$ cat src/rtl/timekeeper_core_if.sv
// timekeeper_core_if
//  Groups the timebase control inputs and the time/strobe outputs of
//  timekeeper_core.
//  master : the controller side. It drives set_sw, time_btn_t and tz_offset and
//           observes the time values.
//  slave  : the timebase core. It receives the controls and drives the time values.
//  Signals: set_sw, time_btn_t[2:0], tz_offset[4:0] (signed hours), tick_1hz,
//           day_rollover, utc_hour_val, local_hour_val, cur_min_val,
//           cur_sec_val, and the BCD digits h/m/s tens/ones.
`timescale 1ns/1ps
interface timekeeper_core_if;
  logic       set_sw;
  logic [2:0] time_btn_t;
  logic [4:0] tz_offset;
  logic       tick_1hz;
  logic       day_rollover;
  logic [5:0] utc_hour_val;
  logic [5:0] local_hour_val;
  logic [5:0] cur_min_val;
  logic [5:0] cur_sec_val;
  logic [3:0] h_tens;
  logic [3:0] h_ones;
  logic [3:0] m_tens;
  logic [3:0] m_ones;
  logic [3:0] s_tens;
  logic [3:0] s_ones;

  modport master (
    output set_sw, time_btn_t, tz_offset,
    input  tick_1hz, day_rollover, utc_hour_val, local_hour_val, cur_min_val,
           cur_sec_val, h_tens, h_ones, m_tens, m_ones, s_tens, s_ones
  );

  modport slave (
    input  set_sw, time_btn_t, tz_offset,
    output tick_1hz, day_rollover, utc_hour_val, local_hour_val, cur_min_val,
           cur_sec_val, h_tens, h_ones, m_tens, m_ones, s_tens, s_ones
  );
endinterface

$ cat src/rtl/timekeeper_core.sv
// timekeeper_core
//  Free-running HH:MM:SS timebase. It divides clk_1k down to a 1 Hz strobe and
//  keeps UTC time. A signed timezone offset is applied to produce the local hour.
//  In set mode, pulse buttons adjust each field with no carry into the next field.
//  Ports:
//   clk_1k : system clock, all logic on the rising edge
//   rst    : asynchronous active-high reset
//   bus    : timekeeper_core_if.slave
//            controls: set_sw, time_btn_t, tz_offset
//            outputs : strobes, UTC/local hour, min, sec, BCD digits
`timescale 1ns/1ps
module timekeeper_core #(
  parameter int CLK_HZ  = 1000,
  parameter int PRESC_W = 10
) (
  input  logic                 clk_1k,
  input  logic                 rst,
  timekeeper_core_if.slave     bus
);

  localparam logic [PRESC_W-1:0] PRESC_MAX = PRESC_W'(CLK_HZ - 1);

  logic [PRESC_W-1:0] presc;
  logic [5:0]         hour;
  logic [5:0]         min;
  logic [5:0]         sec;
  logic               tick;
  logic               rollover;

  logic signed [6:0]  tz_ext;
  logic signed [6:0]  tz_eff;
  logic signed [6:0]  local_sum;
  logic signed [6:0]  local_adj;
  logic [5:0]         local_hour;

  function automatic logic [3:0] bcd_tens(input logic [5:0] v);
    logic [5:0] t;
    t = v / 6'd10;
    return t[3:0];
  endfunction

  function automatic logic [3:0] bcd_ones(input logic [5:0] v);
    logic [5:0] t;
    t = v % 6'd10;
    return t[3:0];
  endfunction

  // Prescaler, time-of-day counters and the one-cycle strobes
  always_ff @(posedge clk_1k or posedge rst) begin
    if (rst) begin
      presc    <= '0;
      hour     <= 6'd0;
      min      <= 6'd0;
      sec      <= 6'd0;
      tick     <= 1'b0;
      rollover <= 1'b0;
    end else if (bus.set_sw) begin
      // Set mode: the partial second is discarded. Each button bumps only its own field.
      presc    <= '0;
      tick     <= 1'b0;
      rollover <= 1'b0;
      if (bus.time_btn_t[0]) hour <= (hour == 6'd23) ? 6'd0 : hour + 6'd1;
      if (bus.time_btn_t[1]) min  <= (min  == 6'd59) ? 6'd0 : min  + 6'd1;
      if (bus.time_btn_t[2]) sec  <= (sec  == 6'd59) ? 6'd0 : sec  + 6'd1;
    end else if (presc == PRESC_MAX) begin
      // Second boundary. The strobe and the new time become visible in the same cycle.
      presc    <= '0;
      tick     <= 1'b1;
      rollover <= (hour == 6'd23) && (min == 6'd59) && (sec == 6'd59);
      if (sec == 6'd59) begin
        sec <= 6'd0;
        if (min == 6'd59) begin
          min  <= 6'd0;
          hour <= (hour == 6'd23) ? 6'd0 : hour + 6'd1;
        end else begin
          min <= min + 6'd1;
        end
      end else begin
        sec <= sec + 6'd1;
      end
    end else begin
      presc    <= presc + {{(PRESC_W-1){1'b0}}, 1'b1};
      tick     <= 1'b0;
      rollover <= 1'b0;
    end
  end

  // Local hour = (utc + offset) mod 24. An out-of-range offset counts as zero.
  always_comb begin
    tz_ext = {{2{bus.tz_offset[4]}}, bus.tz_offset};
    if ((tz_ext < -7'sd12) || (tz_ext > 7'sd14)) begin
      tz_eff = 7'sd0;
    end else begin
      tz_eff = tz_ext;
    end
    local_sum = $signed({1'b0, hour}) + tz_eff;
    if (local_sum < 7'sd0) begin
      local_adj = local_sum + 7'sd24;
    end else if (local_sum >= 7'sd24) begin
      local_adj = local_sum - 7'sd24;
    end else begin
      local_adj = local_sum;
    end
    local_hour = local_adj[5:0];
  end

  assign bus.tick_1hz       = tick;
  assign bus.day_rollover   = rollover;
  assign bus.utc_hour_val   = hour;
  assign bus.local_hour_val = local_hour;
  assign bus.cur_min_val    = min;
  assign bus.cur_sec_val    = sec;
  assign bus.h_tens         = bcd_tens(local_hour);
  assign bus.h_ones         = bcd_ones(local_hour);
  assign bus.m_tens         = bcd_tens(min);
  assign bus.m_ones         = bcd_ones(min);
  assign bus.s_tens         = bcd_tens(sec);
  assign bus.s_ones         = bcd_ones(sec);

endmodule

$ cat src/flat_wrapper.sv
// flat-port wrapper written by rule: the top's interface ports become plain ports
module timekeeper_core_flat 
#(
  parameter int CLK_HZ  = 1000,
  parameter int PRESC_W = 10
)
  (clk_1k, rst, bus_set_sw, bus_time_btn_t, bus_tz_offset, bus_tick_1hz, bus_day_rollover, bus_utc_hour_val, bus_local_hour_val, bus_cur_min_val, bus_cur_sec_val, bus_h_tens, bus_h_ones, bus_m_tens, bus_m_ones, bus_s_tens, bus_s_ones);
  timekeeper_core_if bus_i ();
  input  logic clk_1k;
  input  logic rst;
  input wire logic [$bits(bus_i.set_sw)-1:0] bus_set_sw;
  input wire logic [$bits(bus_i.time_btn_t)-1:0] bus_time_btn_t;
  input wire logic [$bits(bus_i.tz_offset)-1:0] bus_tz_offset;
  output wire logic [$bits(bus_i.tick_1hz)-1:0] bus_tick_1hz;
  output wire logic [$bits(bus_i.day_rollover)-1:0] bus_day_rollover;
  output wire logic [$bits(bus_i.utc_hour_val)-1:0] bus_utc_hour_val;
  output wire logic [$bits(bus_i.local_hour_val)-1:0] bus_local_hour_val;
  output wire logic [$bits(bus_i.cur_min_val)-1:0] bus_cur_min_val;
  output wire logic [$bits(bus_i.cur_sec_val)-1:0] bus_cur_sec_val;
  output wire logic [$bits(bus_i.h_tens)-1:0] bus_h_tens;
  output wire logic [$bits(bus_i.h_ones)-1:0] bus_h_ones;
  output wire logic [$bits(bus_i.m_tens)-1:0] bus_m_tens;
  output wire logic [$bits(bus_i.m_ones)-1:0] bus_m_ones;
  output wire logic [$bits(bus_i.s_tens)-1:0] bus_s_tens;
  output wire logic [$bits(bus_i.s_ones)-1:0] bus_s_ones;
  assign bus_i.set_sw = bus_set_sw;
  assign bus_i.time_btn_t = bus_time_btn_t;
  assign bus_i.tz_offset = bus_tz_offset;
  assign bus_tick_1hz = bus_i.tick_1hz;
  assign bus_day_rollover = bus_i.day_rollover;
  assign bus_utc_hour_val = bus_i.utc_hour_val;
  assign bus_local_hour_val = bus_i.local_hour_val;
  assign bus_cur_min_val = bus_i.cur_min_val;
  assign bus_cur_sec_val = bus_i.cur_sec_val;
  assign bus_h_tens = bus_i.h_tens;
  assign bus_h_ones = bus_i.h_ones;
  assign bus_m_tens = bus_i.m_tens;
  assign bus_m_ones = bus_i.m_ones;
  assign bus_s_tens = bus_i.s_tens;
  assign bus_s_ones = bus_i.s_ones;
  timekeeper_core #(.CLK_HZ(CLK_HZ), .PRESC_W(PRESC_W)) u_core (.clk_1k(clk_1k), .rst(rst), .bus(bus_i));
endmodule
$ cat config.mk
export PLATFORM = ihp-sg13g2
export DESIGN_NAME = timekeeper_core_flat
export DESIGN_NICKNAME = d
export VERILOG_FILES = /design/src/rtl/timekeeper_core_if.sv /design/src/rtl/timekeeper_core.sv /design/src/flat_wrapper.sv
export SDC_FILE = /design/constraint.sdc
export NUM_CORES = 1
export LEC_CHECK = 0
export ABC_AREA = 1
export BUFFER_PORTS_ARGS = -buffer_cell sg13g2_buf_2
export CAP_MARGIN = 10
export CORE_MARGIN = 20
export CORE_UTILIZATION = 59
export DETAILED_ROUTE_END_ITERATION = 10
export PLACE_DENSITY = 0.85
export REMOVE_ABC_BUFFERS = 1
export SLEW_MARGIN = 20
export SYNTH_ARGS = -nofsm -noshare
export SYNTH_HDL_FRONTEND = slang
export SYNTH_SLANG_ARGS = --single-unit
$ cat constraint.sdc
create_clock -name clk_1k -period 6.2 [get_ports clk_1k]
set_input_delay 1.24 -clock clk_1k [delete_from_list [all_inputs] [get_ports clk_1k]]
set_output_delay 1.24 -clock clk_1k [all_outputs]
set_load 0.02 [all_outputs]
== After elaboration in Yosys (flattened, before gate mapping) ==
Index checks and enable logic that the tools add are counted.
W data, S select, Z words.

* Flip-flop bits (word level): 30
* Memories: 0
* Bits in read-only memories: 0
* Word-level logic and storage cells: 63
* Input port bits: 11
* RAM bits: 0
* Bits in latches: 0
* Output and inout bits: 50

* Equality and inequality tests: 7
* Reduce and logical (&&, ||, !) cells: 9
* Bitwise gates (word level): 0
* Divide/modulo/power cells: 6
* Multipliers: 0
* $add $sub $neg: 7
* $lt $le $gt $ge: 4
* Multiplexer cells: 24
* Shifts and indexed selects: 0

{| class="wikitable"
|+ Operators with widths
! operator !! number
|-
| $mux W6 || 17
|-
| $mux W10 || 2
|-
| $add A6 B1 Y6 const B || 3
|-
| $div A6 B4 Y6 const B || 3
|-
| $mod A6 B4 Y6 const B || 3
|-
| $eq A6 B6 Y1 const B || 2
|-
| $add A10 B1 Y10 const B || 1
|-
| $eq A10 B10 Y1 const B || 1
|-
| $add A7 B7 Y7 || 1
|-
| $ge A7 B6 Y1 const B || 1
|-
| $lt A7 B1 Y1 const B || 1
|-
| $mux W7 || 1
|-
| $add A6 B6 Y6 const B || 1
|-
| $eq A6 B5 Y1 const B || 1
|-
| $ne A2 B1 Y1 const B || 3
|-
| $reduce_bool A2 Y1 || 3
|-
| $sub A6 B6 Y6 const B || 1
|-
| $gt A5 B5 Y1 const B || 1
|-
| $lt A5 B5 Y1 const B || 1
|-
| $mux W1 || 4
|-
| $reduce_and A4 Y1 || 1
|-
| $reduce_and A3 Y1 || 1
|-
| $logic_and A1 B1 Y1 || 2
|-
| $reduce_and A2 Y1 || 1
|-
| $logic_or A1 B1 Y1 || 1
|}

== Longest topological paths before layout ==
Gate-level depths: netlist (run 1).

* Depth after elaboration: 8
* Mapped depth: 25
* Gate-level depth less buffers: 25

== Worst setup path after synthesis (run 1) ==
OpenSTA, ideal clock, no wires.

* Kind: input -> output
* Start point: input port bus_tz_offset[3]
* End point: output port bus_h_ones[1]
* Stages on the path: 21
* Buffers on the path: 0
* Data required time: 4.960 ns
* Arrival time: 3.030 ns
* Slack: 1.930 ns
* Cells stage by stage: o21ai_1 inv_2 nor2_2 nor2b_2 nor2_2 o21ai_1 nand2_2 nand2_2 nand2_2 nand2_2 xnor2_1 nand2_2 nand2_2 xnor2_1 nor2_2 a21oi_1 nor2_2 nor2_1 nand2_1 nand2_2 xnor2_1

* Longest elaborated chain between the ends: 8
* Elaborated cells on any way between the ends: 12
* Classes of those cells: 3 x add/sub; 1 x div; 4 x order compare; 3 x mux; 1 x reduce/logical

{| class="wikitable"
|+ Ends and longest elaborated chain
! item !! line !! text
|-
| start: declaration || flat_wrapper.sv:13 || <nowiki>input wire logic [$bits(bus_i.tz_offset)-1:0] bus_tz_offset;</nowiki>
|-
| $lt A5 B5 Y1 / $gt A5 B5 Y1 (equally long branches) || timekeeper_core.sv:91 || <nowiki>if ((tz_ext < -7'sd12) || (tz_ext > 7'sd14)) begin</nowiki>
|-
| $logic_or A1 B1 Y1 || timekeeper_core.sv:91 ||
|-
| $mux W7 (*) || timekeeper_core.sv:91 ||
|-
| $add A7 B7 Y7 (*) || timekeeper_core.sv:96 || <nowiki>local_sum = $signed({1'b0, hour}) + tz_eff;</nowiki>
|-
| $sub A6 B6 Y6 / $ge A7 B6 Y1 (equally long branches) || timekeeper_core.sv:100, timekeeper_core.sv:99 ||
|-
| $mux W6 || timekeeper_core.sv:99 || <nowiki>end else if (local_sum >= 7'sd24) begin</nowiki>
|-
| $mux W6 (*) || timekeeper_core.sv:97 || <nowiki>if (local_sum < 7'sd0) begin</nowiki>
|-
| named net bus_local_hour_val[4] || flat_wrapper.sv:17 || <nowiki>output wire logic [$bits(bus_i.local_hour_val)-1:0] bus_local_hour_val;</nowiki>
|-
| $mod A6 B4 Y6 (*) || timekeeper_core.sv:44 || <nowiki>t = v % 6'd10;</nowiki>
|-
| end: declaration || flat_wrapper.sv:21 || <nowiki>output wire logic [$bits(bus_i.h_ones)-1:0] bus_h_ones;</nowiki>
|}

Mark *: on every way through the listed nets, which the timed path passes. The rest lies on a longest branch.

== Worst setup path after layout (run 1) ==
* Start point: input port bus_tz_offset[3]
* End point: output port bus_h_ones[2]

* Longest elaborated chain between the ends: 8
* Elaborated cells on any way between the ends: 12
* Classes of those cells: 3 x add/sub; 1 x div; 4 x order compare; 3 x mux; 1 x reduce/logical

{| class="wikitable"
|+ Ends and longest elaborated chain
! item !! line
|-
| $lt A5 B5 Y1 / $gt A5 B5 Y1 (equally long branches) || timekeeper_core.sv:91
|-
| $logic_or A1 B1 Y1 || timekeeper_core.sv:91
|-
| $mux W7 (*) || timekeeper_core.sv:91
|-
| $add A7 B7 Y7 (*) || timekeeper_core.sv:96
|-
| $sub A6 B6 Y6 / $ge A7 B6 Y1 (equally long branches) || timekeeper_core.sv:100, timekeeper_core.sv:99
|-
| $mux W6 || timekeeper_core.sv:99
|-
| $mux W6 (*) || timekeeper_core.sv:97
|-
| $mod A6 B4 Y6 (*) || timekeeper_core.sv:44
|}

Mark *: on every way between the ends. The rest lies on a longest branch, timed or not.

==> results of run 1 <==
-- worst max-delay path, cell delays in order --
cell and delay [ps]:
buf_2 70, o21ai_1 230, inv_2 100, nor2_2 90, nor2b_2 50, nor2_2 50, o21ai_1 100, nand2_2 50
nand2_2 60, nand2_2 40, nand2_2 100, nor2_2 90, a21oi_2 70, nand2b_1 110, nand2_1 40, nand3_1 160
o21ai_1 120, o21ai_1 140, nor2_1 110, xnor2_1 110, buf_2 120
-- cells by family (layout without fill, tap and decap cells) --
| logic type | Yosys count | after routing |
|---|---|---|
| AND/OR/NAND/NOR | 173 | 173 |
| buffers and inverters | 57 | 121 |
| AO/OA/AOI/OAI | 39 | 39 |
| flip-flops | 30 | 30 |
| XOR/XNOR | 17 | 17 |
| other | 1 | 4 |
-- final cells by class --
class | instances | area share (%)
Clock buffer | 9 | 2.90
Sequential cell | 30 | 32.6
Multi-Input combinational cell | 229 | 45.7
Timing Repair Buffer | 60 | 11.9
Inverter | 50 | 6.07
Tie cell | 4 | 0.644
Clock inverter | 2 | 0.241
-- final timing paths --
path	startpoint	to	slack, ps	depth (start not counted)
max reg2reg	u_core.presc[0]$_DFF_PP0_	u_core.bus.cur_sec_val[5]$_DFFE_PP0P_	4320	17
max in group asynchronous	rst	u_core.presc[1]$_DFF_PP0_	4160	5
min in group asynchronous	rst	u_core.bus.cur_sec_val[3]$_DFFE_PP0P_	1320	2
max	bus_tz_offset[3]	bus_h_ones[2]	1720	21
min	u_core.presc[0]$_DFF_PP0_	u_core.presc[0]$_DFF_PP0_	270	1
min reg2reg	u_core.presc[0]$_DFF_PP0_	u_core.presc[0]$_DFF_PP0_	270	1
-- stage by stage --
step	hold slack (ps)	std cells
2_1_floorplan	242	313
3_3_place_gp	256	373
3_5_place_dp	260	373
4_1_cts	271	384
5_1_grt	288	384
6_report	271	384
-- routing by layer --
layer | vias to the layer above | share of wire (%) | global-route usage (%)
Metal1 | 1142 | - | -
Metal2 | 871 | 56 | 17.2
Metal3 | 42 | 42 | 10.9
Metal4 | 2 | 2.1 | 0
Metal5 | - | 0.014 | 0
-- layout by cell type, fill, tap and decap left out, types with 4 or more instances in the layout --
cell type  netlist  final
buf_2            0     56
nand2_1         52     52
inv_1           49     51
nor2_1          43     43
dfrbpq_1        30     30
a21oi_1         21     21
o21ai_1         17     17
nor3_1          16     16
nand2_2         14     14
nand3_1         13     13
xnor2_1         12     12
nand2b_1         9      9
nor2b_1          9      9
buf_4            0      9
nand4_1          5      5
nor2_2           5      5
xor2_1           5      5
tielo            1      4
buf_1            7      4
-- sequential cells by signal, summed over array words and instances, names as in the netlist --
| name | cells |
|---|---|
| u_core.bus.day_rollover | 1 |
| u_core.bus.utc_hour_val | 6 |
| u_core.bus.cur_min_val | 6 |
| u_core.bus.cur_sec_val | 6 |
| u_core.presc | 10 |
| u_core.bus.tick_1hz | 1 |
==> results.yml, run 1 <==
run_status:
  status: "finished, final reports clean"
drt:
  drt_iter0_drc: 90
  wl_metal3_um: 2990
  drc: 0
  vias: 2057
  wl_metal2_um: 3940
  wl_per_cell_um: 18.5
  viasPerCell: 5.36
  drt_wl_total_um: 7090
  route.metal4.wl_um: 150
  dr.pass1.iters: 4
  ant_nets: 0
yosys:
  synth_warnings: 1
  synth_xor_area_share_pct: 6.39
  synthTopCellsByArea: "dfrbpq_1, nand2_1, nor2_1, inv_1, a21oi_1"
  syn_area_um2: 3860
  yosys.area.top_type: "dfrbpq_1"
  synth_compound_area_share_pct: 9.30
  syn_inst: 317
  yosysSeqAreaShare_pct: 38.1
  synth_comb_area_leader: "simple AND/OR/NAND/NOR gates"
  ys_top_cells_by_count: "nand2_1, inv_1, nor2_1"
  yosysMostFrequentCell: "nand2_1"
  synthMuxAreaShare_pct: 0
  synth_top_cell_area_share_pct: 38.1
  synth-simple-area-share_pct: 37.6
  synthFlopType: "dfrbpq_1"
  ys_seq_elements: 30
  avgSynthCellArea_um2: 12.2
  ys_types: 24
sta:
  maxSlewHeadroom_pct: 89.7
  skew_ps: 4.17
  grt_setup_unrepaired: "no"
  finalSetupTns_ps: 0
  drv_fanout: 0
  slew_violations: 0
  hold_viol: 0
  setup_ws_ps: 1720
  max_freq_mhz: 223
  period_share_pct: 72.2
  setup_viol: 0
  min_period_ps: 4480
  worst_pin_slew_ps: 259
grt:
  grtUsageTotal_pct: 6.83
  grt_pass1_vias: 2074
  grt_pass1_wl_um: 11300
  antenna_found_initial: 0
  grt_overflow: 0
  grt_start_max_net_pins: 9
clocking:
  cts_resized: 0
  clkTransAtPathRegs_ps: 40
  numCtsBuffers: 9
  clkSinkCount: 30
  clock-root-buffer: "buf_4"
  cts_hold_buf: 0
  htree_num_levels: 3
  cts_tree: "done"
  cts_buffer_depth: 2
  postCtsSetupRepairBufs: 0
  clock_latency_ps: 210
floorplan:
  n_tap_cell: 0
  dieArea_um2: 14600
  coreArea_um2: 6100
  rows: 20
  die_w_um: 121
  start_util_pct: 63.3
  die_y_um: 121
  boundaryPins: 61
finish:
  area_growth_pct: 16.8
  nFillCells: 303
  final_nets: 395
  ff_latch_area_um2: 1470
  multi_input_area_um2: 2060
  postLayoutCoreUtil_pct: 74.0
  diodes: 0
  stdcell_area_um2: 4510
  drive_gt1_share_pct: 22.9
worst_hold_path:
  min_path_type: "register to register"
placement:
  routabilityCongestion: 0.503
  place_ws_ps: 1740
  portBuffers: 56
  hpwlAfterDp_um: 5840
  place_area_um2: 4370
setup_path:
  cp.required_ps: 4960
  critPathMaxFanout: 5
  critPathKind: "input pin to output pin"
  crit_path_end_kind: "output pin"
  cp_data_arrival_time_ps: 3240
  startpoint_type: "input pin"
job:
  drv_cap: 0
Power of run 1 is left out: the tool's default activity adds up to more than one toggle a clock period on the data nets, which glitch-free logic cannot reach.
==> run 2: changes to the inputs <==
--- a/config.mk
+++ b/config.mk
@@ -9,9 +9,9 @@
 export BUFFER_PORTS_ARGS = -buffer_cell sg13g2_buf_2
 export CAP_MARGIN = 10
 export CORE_MARGIN = 20
-export CORE_UTILIZATION = 59
+export CORE_UTILIZATION = 55
 export DETAILED_ROUTE_END_ITERATION = 10
-export PLACE_DENSITY = 0.85
+export PLACE_DENSITY = 0.79
 export REMOVE_ABC_BUFFERS = 1
 export SLEW_MARGIN = 20
 export SYNTH_ARGS = -nofsm -noshare
==> constraint.sdc (replaced) <==
create_clock -name clk_1k -period 4.5 [get_ports clk_1k]
set_input_delay 0.9 -clock clk_1k [delete_from_list [all_inputs] [get_ports clk_1k]]
set_output_delay 0.9 -clock clk_1k [all_outputs]
set_load 0.02 [all_outputs]
==> run 2 against run 1 <==
Effect of this change: sequential share of layout area stayed put; cell count unchanged; critical path depth unchanged; via count shrank 1.8%; routed wire length decreased by 1.2%; setup slack got worse by 1000 ps; first-iteration DRC count is 10% lower; final area did not move; global-route usage is 0.41 points lower; register-to-register slack got worse by 1700 ps; die area grew 4.8%; count of clock-buffer cells in the layout unchanged.
==> results.yml, run 2 (synthesis results as in run 1) <==
run_status:
  status: "finished, final reports clean"
setup_path:
  regToRegStartpoint: "u_core.presc[0]$_DFF_PP0_"
  cp_data_arrival_time_ps: 2930
  reg2reg_depth: 17
  startpoint_type: "input pin"
  critPathMaxFanout: 5
  critPathCapture: "bus_h_ones[2]"
  crit_path_end_kind: "output pin"
  cp.required_ps: 3600
  critPathLaunch: "bus_tz_offset[3]"
  critPathKind: "input pin to output pin"
  r2r_setup_slack_ps: 2600
  r2r_end: "u_core.bus.cur_sec_val[5]$_DFFE_PP0P_"
clocking:
  clock-root-buffer: "buf_4"
  cts_resized: 0
  cts_tree: "done"
  numCtsBuffers: 9
  cts_hold_buf: 0
  clock_latency_ps: 210
  clkTransAtPathRegs_ps: 30
  postCtsSetupRepairBufs: 0
  cts_buffer_depth: 2
  clkSinkCount: 30
  htree_num_levels: 3
grt:
  grt_pass1_vias: 1983
  grt_start_max_net_pins: 9
  grtUsageTotal_pct: 6.42
  antenna_found_initial: 0
  grt_overflow: 0
  grt_util_metal4_pct: 0
  globalRoutemetal3Util_pct: 10.5
  grtUsagemetal2_pct: 15.9
  top_usage_layer: "Metal2"
  grt_pass1_wl_um: 11400
sta:
  finalSetupTns_ps: 0
  setup_viol: 0
  max_freq_mhz: 261
  drv_fanout: 0
  slew_violations: 0
  period_share_pct: 85.1
  hold_viol: 0
  grt_setup_unrepaired: "no"
  min_period_ps: 3830
  maxSlewHeadroom_pct: 89.0
  skew_ps: 4.61
  worst_pin_slew_ps: 277
finish:
  final_nets: 395
  final_cell_mix: "buf_2, nand2_1, inv_1, nor2_1, dfrbpq_1"
  drive_gt1_share_pct: 22.9
  regMostFlops: "u_core.presc"
  area_growth_pct: 16.8
  stdcell_area_um2: 4510
  diodes: 0
  nFillCells: 355
  postLayoutCoreUtil_pct: 68.0
  largest_reg_flops: 10
  final_common_cell: "buf_2"
placement:
  routabilityCongestion: 0.508
  hpwlAfterDp_um: 5930
  portBuffers: 56
  place_area_um2: 4370
floorplan:
  boundaryPins: 61
  die_w_um: 124
  n_tap_cell: 0
  rows: 21
  start_util_pct: 58.2
  coreArea_um2: 6630
  dieArea_um2: 15300
  die_y_um: 124
drt:
  viasPerCell: 5.26
  wl_per_cell_um: 18.2
  drt_iter0_drc: 81
  ant_nets: 0
  vias: 2021
  drc: 0
  drt_wl_total_um: 7000
  dr.pass1.iters: 4
worst_hold_path:
  min_path_type: "register to register"
job:
  drv_cap: 0
[run 2: layout make-up]
class	instances	area [µm²]	share of cell area (%)
Clock inverter	2	10.9	0.241
Sequential cell	30	1470	32.6
Inverter	50	274	6.07
Tie cell	4	29.0	0.644
Timing Repair Buffer	60	537	11.9
Clock buffer	9	131	2.90
Multi-Input combinational cell	229	2060	45.7
[run 2: how the worst min path moves through the flow]
stage | start | endpoint | slack (ps) | cells after the start
2_1_floorplan | u_core.presc[0]$_DFF_PP0_ | u_core.presc[0]$_DFF_PP0_ | 240 | 1
3_3_place_gp | u_core.presc[0]$_DFF_PP0_ | u_core.presc[0]$_DFF_PP0_ | 260 | 1
3_5_place_dp | u_core.presc[0]$_DFF_PP0_ | u_core.presc[0]$_DFF_PP0_ | 260 | 1
4_1_cts | u_core.presc[0]$_DFF_PP0_ | u_core.presc[0]$_DFF_PP0_ | 270 | 1
5_1_grt | u_core.presc[0]$_DFF_PP0_ | u_core.presc[0]$_DFF_PP0_ | 280 | 1
6_report | u_core.presc[0]$_DFF_PP0_ | u_core.presc[0]$_DFF_PP0_ | 270 | 1
[run 2: metal layers]
layer / up-vias / share of wire, % / wire length (µm)
Metal3: 26 / 44 / 3050
Metal2: 851 / 55 / 3870
Metal4: 0 / 1.2 / 83
Metal5: - / 0 / 0
Metal1: 1144 / - / -
[run 2: worst max-delay path, cell delays in order]
cell and delay (ps):
buf_2 70, o21ai_1 240, inv_2 100, nor2_2 90, nor2b_2 50, nor2_2 50, o21ai_1 100, nand2_2 50
nand2_2 60, nand2_2 40, nand2_2 100, nor2_2 90, a21oi_2 70, nand2b_1 110, nand2_1 40, nand3_1 180
o21ai_1 120, o21ai_1 140, nor2_1 100, xnor2_1 110, buf_2 120
[run 2: stage by stage]
stage	worst slack (ps)	hold slack, ps	cells
5_1_grt	478	278	384
6_report	672	268	384
3_3_place_gp	832	260	373
2_1_floorplan	910	242	313
3_5_place_dp	694	264	373
4_1_cts	689	274	384
Power of run 2 is left out for the same reason.
==> run 3: changes to the inputs <==
--- a/config.mk
+++ b/config.mk
@@ -9,9 +9,9 @@
 export BUFFER_PORTS_ARGS = -buffer_cell sg13g2_buf_2
 export CAP_MARGIN = 10
 export CORE_MARGIN = 20
-export CORE_UTILIZATION = 55
+export CORE_UTILIZATION = 49
 export DETAILED_ROUTE_END_ITERATION = 10
-export PLACE_DENSITY = 0.79
+export PLACE_DENSITY = 0.75
 export REMOVE_ABC_BUFFERS = 1
 export SLEW_MARGIN = 20
 export SYNTH_ARGS = -nofsm -noshare
==> constraint.sdc (replaced) <==
create_clock -name clk_1k -period 3.2 [get_ports clk_1k]
set_input_delay 0.64 -clock clk_1k [delete_from_list [all_inputs] [get_ports clk_1k]]
set_output_delay 0.64 -clock clk_1k [all_outputs]
set_load 0.02 [all_outputs]
==> run 3 against run 2 <==
Effect of this change: the run now ends with negative setup slack unresolved; highest routed layer unchanged; die area is 8.2% higher; sequential share of layout area is 1.8 points lower; non-clock buffer count is 21 higher; count of clock-buffer cells in the layout stayed put.
==> results.yml, run 3 (synthesis results as in run 1) <==
setup_path:
  startpoint_type: "input pin"
  cp_data_arrival_time_ps: 2600
  critPathKind: "input pin to output pin"
  critPathMaxFanout: 5
  crit_path_end_kind: "output pin"
  cp.required_ps: 2560
finish:
  stdcell_area_um2: 4780
  drive_gt1_share_pct: 24.2
  area_growth_pct: 23.7
  final_cell_mix: "buf_2, inv_1, nand2_1, nor2_1, dfrbpq_1"
  regMostFlops: "u_core.presc"
  final_cells: 405
  diodes: 0
  final_nets: 416
  final_common_cell: "buf_2"
  largest_reg_flops: 10
  postLayoutCoreUtil_pct: 65.0
  nFillCells: 408
clocking:
  cts_buffer_depth: 2
  clock-root-buffer: "buf_4"
  clkSinkCount: 30
  cts_tree: "done"
  numCtsBuffers: 9
  cts_hold_buf: 0
  htree_num_levels: 3
  clock_latency_ps: 210
  clkTransAtPathRegs_ps: 40
sta:
  grt_setup_unrepaired: "yes"
  worst_pin_slew_ps: 231
  min_period_ps: 3240
  setup_viol: 3
  max_freq_mhz: 309
  setup_ws_ps: -38.2
  drv_fanout: 0
  slew_violations: 0
  period_share_pct: 101
  maxSlewHeadroom_pct: 90.8
  skew_ps: 3.88
  hold_viol: 0
placement:
  routabilityCongestion: 0.512
  place_area_um2: 4390
  place_ws_ps: 14.9
  dp.cells: 376
  portBuffers: 56
  hpwlAfterDp_um: 5940
grt:
  grt_pass1_wl_um: 11300
  top_usage_layer: "Metal2"
  antenna_found_initial: 0
  grt_start_max_net_pins: 9
  grtUsagemetal2_pct: 15.4
  grt_pass1_vias: 2040
  grt_overflow: 0
  grt_util_metal4_pct: 0
  globalRoutemetal3Util_pct: 9.19
  grtUsageTotal_pct: 5.96
drt:
  route.metal4.wl_um: 81
  drc: 0
  viasPerCell: 5.33
  ant_nets: 0
  vias: 2157
  wl_metal3_um: 2940
  drt_wl_total_um: 7680
  dr.pass1.iters: 4
  wl_per_cell_um: 19.0
  wl_metal2_um: 4660
  drt_iter0_drc: 61
floorplan:
  dieArea_um2: 16600
  n_tap_cell: 0
  start_util_pct: 52.6
  rows: 22
  die_w_um: 129
  die_y_um: 129
  boundaryPins: 61
  coreArea_um2: 7340
worst_hold_path:
  min_path_type: "register to register"
job:
  drv_cap: 0
run_status:
  violations: "negative setup slack"
  status: "complete, but fails checks"
==> run 3: cell types whose count changed in the layout (fill, tap and decap cells not counted), moves of 2 or more <==
cell / delta
buf_1: +19
buf_8: +3
nand2_1: -3
nand2_2: +3
a21oi_1: -2
a21oi_2: +2
buf_2: -2
inv_1: -2
inv_2: +2
==> run 3: per-stage QoR <==
step / hold WS (ps) / TNS (ps)
2_1_floorplan: 242 / 0
3_3_place_gp: 257 / 0
3_5_place_dp: 261 / 0
4_1_cts: 268 / 0
5_1_grt: 283 / -621
6_report: 271 / -67.8
==> run 3: worst paths after layout <==
kind                                            from                                    end  slack [ps]  cells past startpoint
max                                 bus_tz_offset[2]                          bus_h_ones[1]         -40                     23
min                        u_core.presc[0]$_DFF_PP0_              u_core.presc[0]$_DFF_PP0_         270                      1
max reg2reg                u_core.presc[0]$_DFF_PP0_  u_core.bus.cur_sec_val[5]$_DFFE_PP0P_        1300                     17
min reg2reg                u_core.presc[0]$_DFF_PP0_              u_core.presc[0]$_DFF_PP0_         270                      1
max in group asynchronous                        rst  u_core.bus.cur_min_val[4]$_DFFE_PP0P_        1970                      4
min in group asynchronous                        rst          u_core.bus.tick_1hz$_DFF_PP0_         720                      2
==> run 3: worst max-delay path, stage by stage <==
cell	delay, ps
buf_16	60
o21ai_1	150
inv_2	60
nor2_2	80
nor2b_2	50
nor2_2	70
o21ai_1	110
nand2_2	60
nand2_2	60
nand2_2	40
nand2_2	90
buf_1	90
a21oi_2	130
nand4_1	200
buf_1	110
nand3_1	50
nand2_2	70
nand3_1	50
nand2_2	60
nand2_1	50
nand2_2	80
xnor2_1	110
buf_2	100
==> run 3: what timing repair did <==
item | 4_1_cts | 5_1_grt
setup buffers | 0 | 18
setup endpoints to repair | 0 | 4
resized for setup | 0 | 14
==> run 3: final cells by class <==
| cell class | count | area [µm²] | area share [%] |
|---|---|---|---|
| multi-input combinational | 229 | 2080 | 43.7 |
| sequential | 30 | 1470 | 30.8 |
| timing repair buffer | 81 | 773 | 16.2 |
| inverter | 50 | 278 | 5.81 |
| clock buffer | 9 | 131 | 2.74 |
| tie | 4 | 29.0 | 0.608 |
| clock inverter | 2 | 10.9 | 0.228 |
==> run 3: layer usage <==
layer / part of all wire, % / vias to the layer above
Metal1: - / 1188
Metal2: 61 / 947
Metal3: 38 / 22
Metal4: 1.1 / 0
Metal5: 0 / -
Power of run 3 is left out for the same reason.
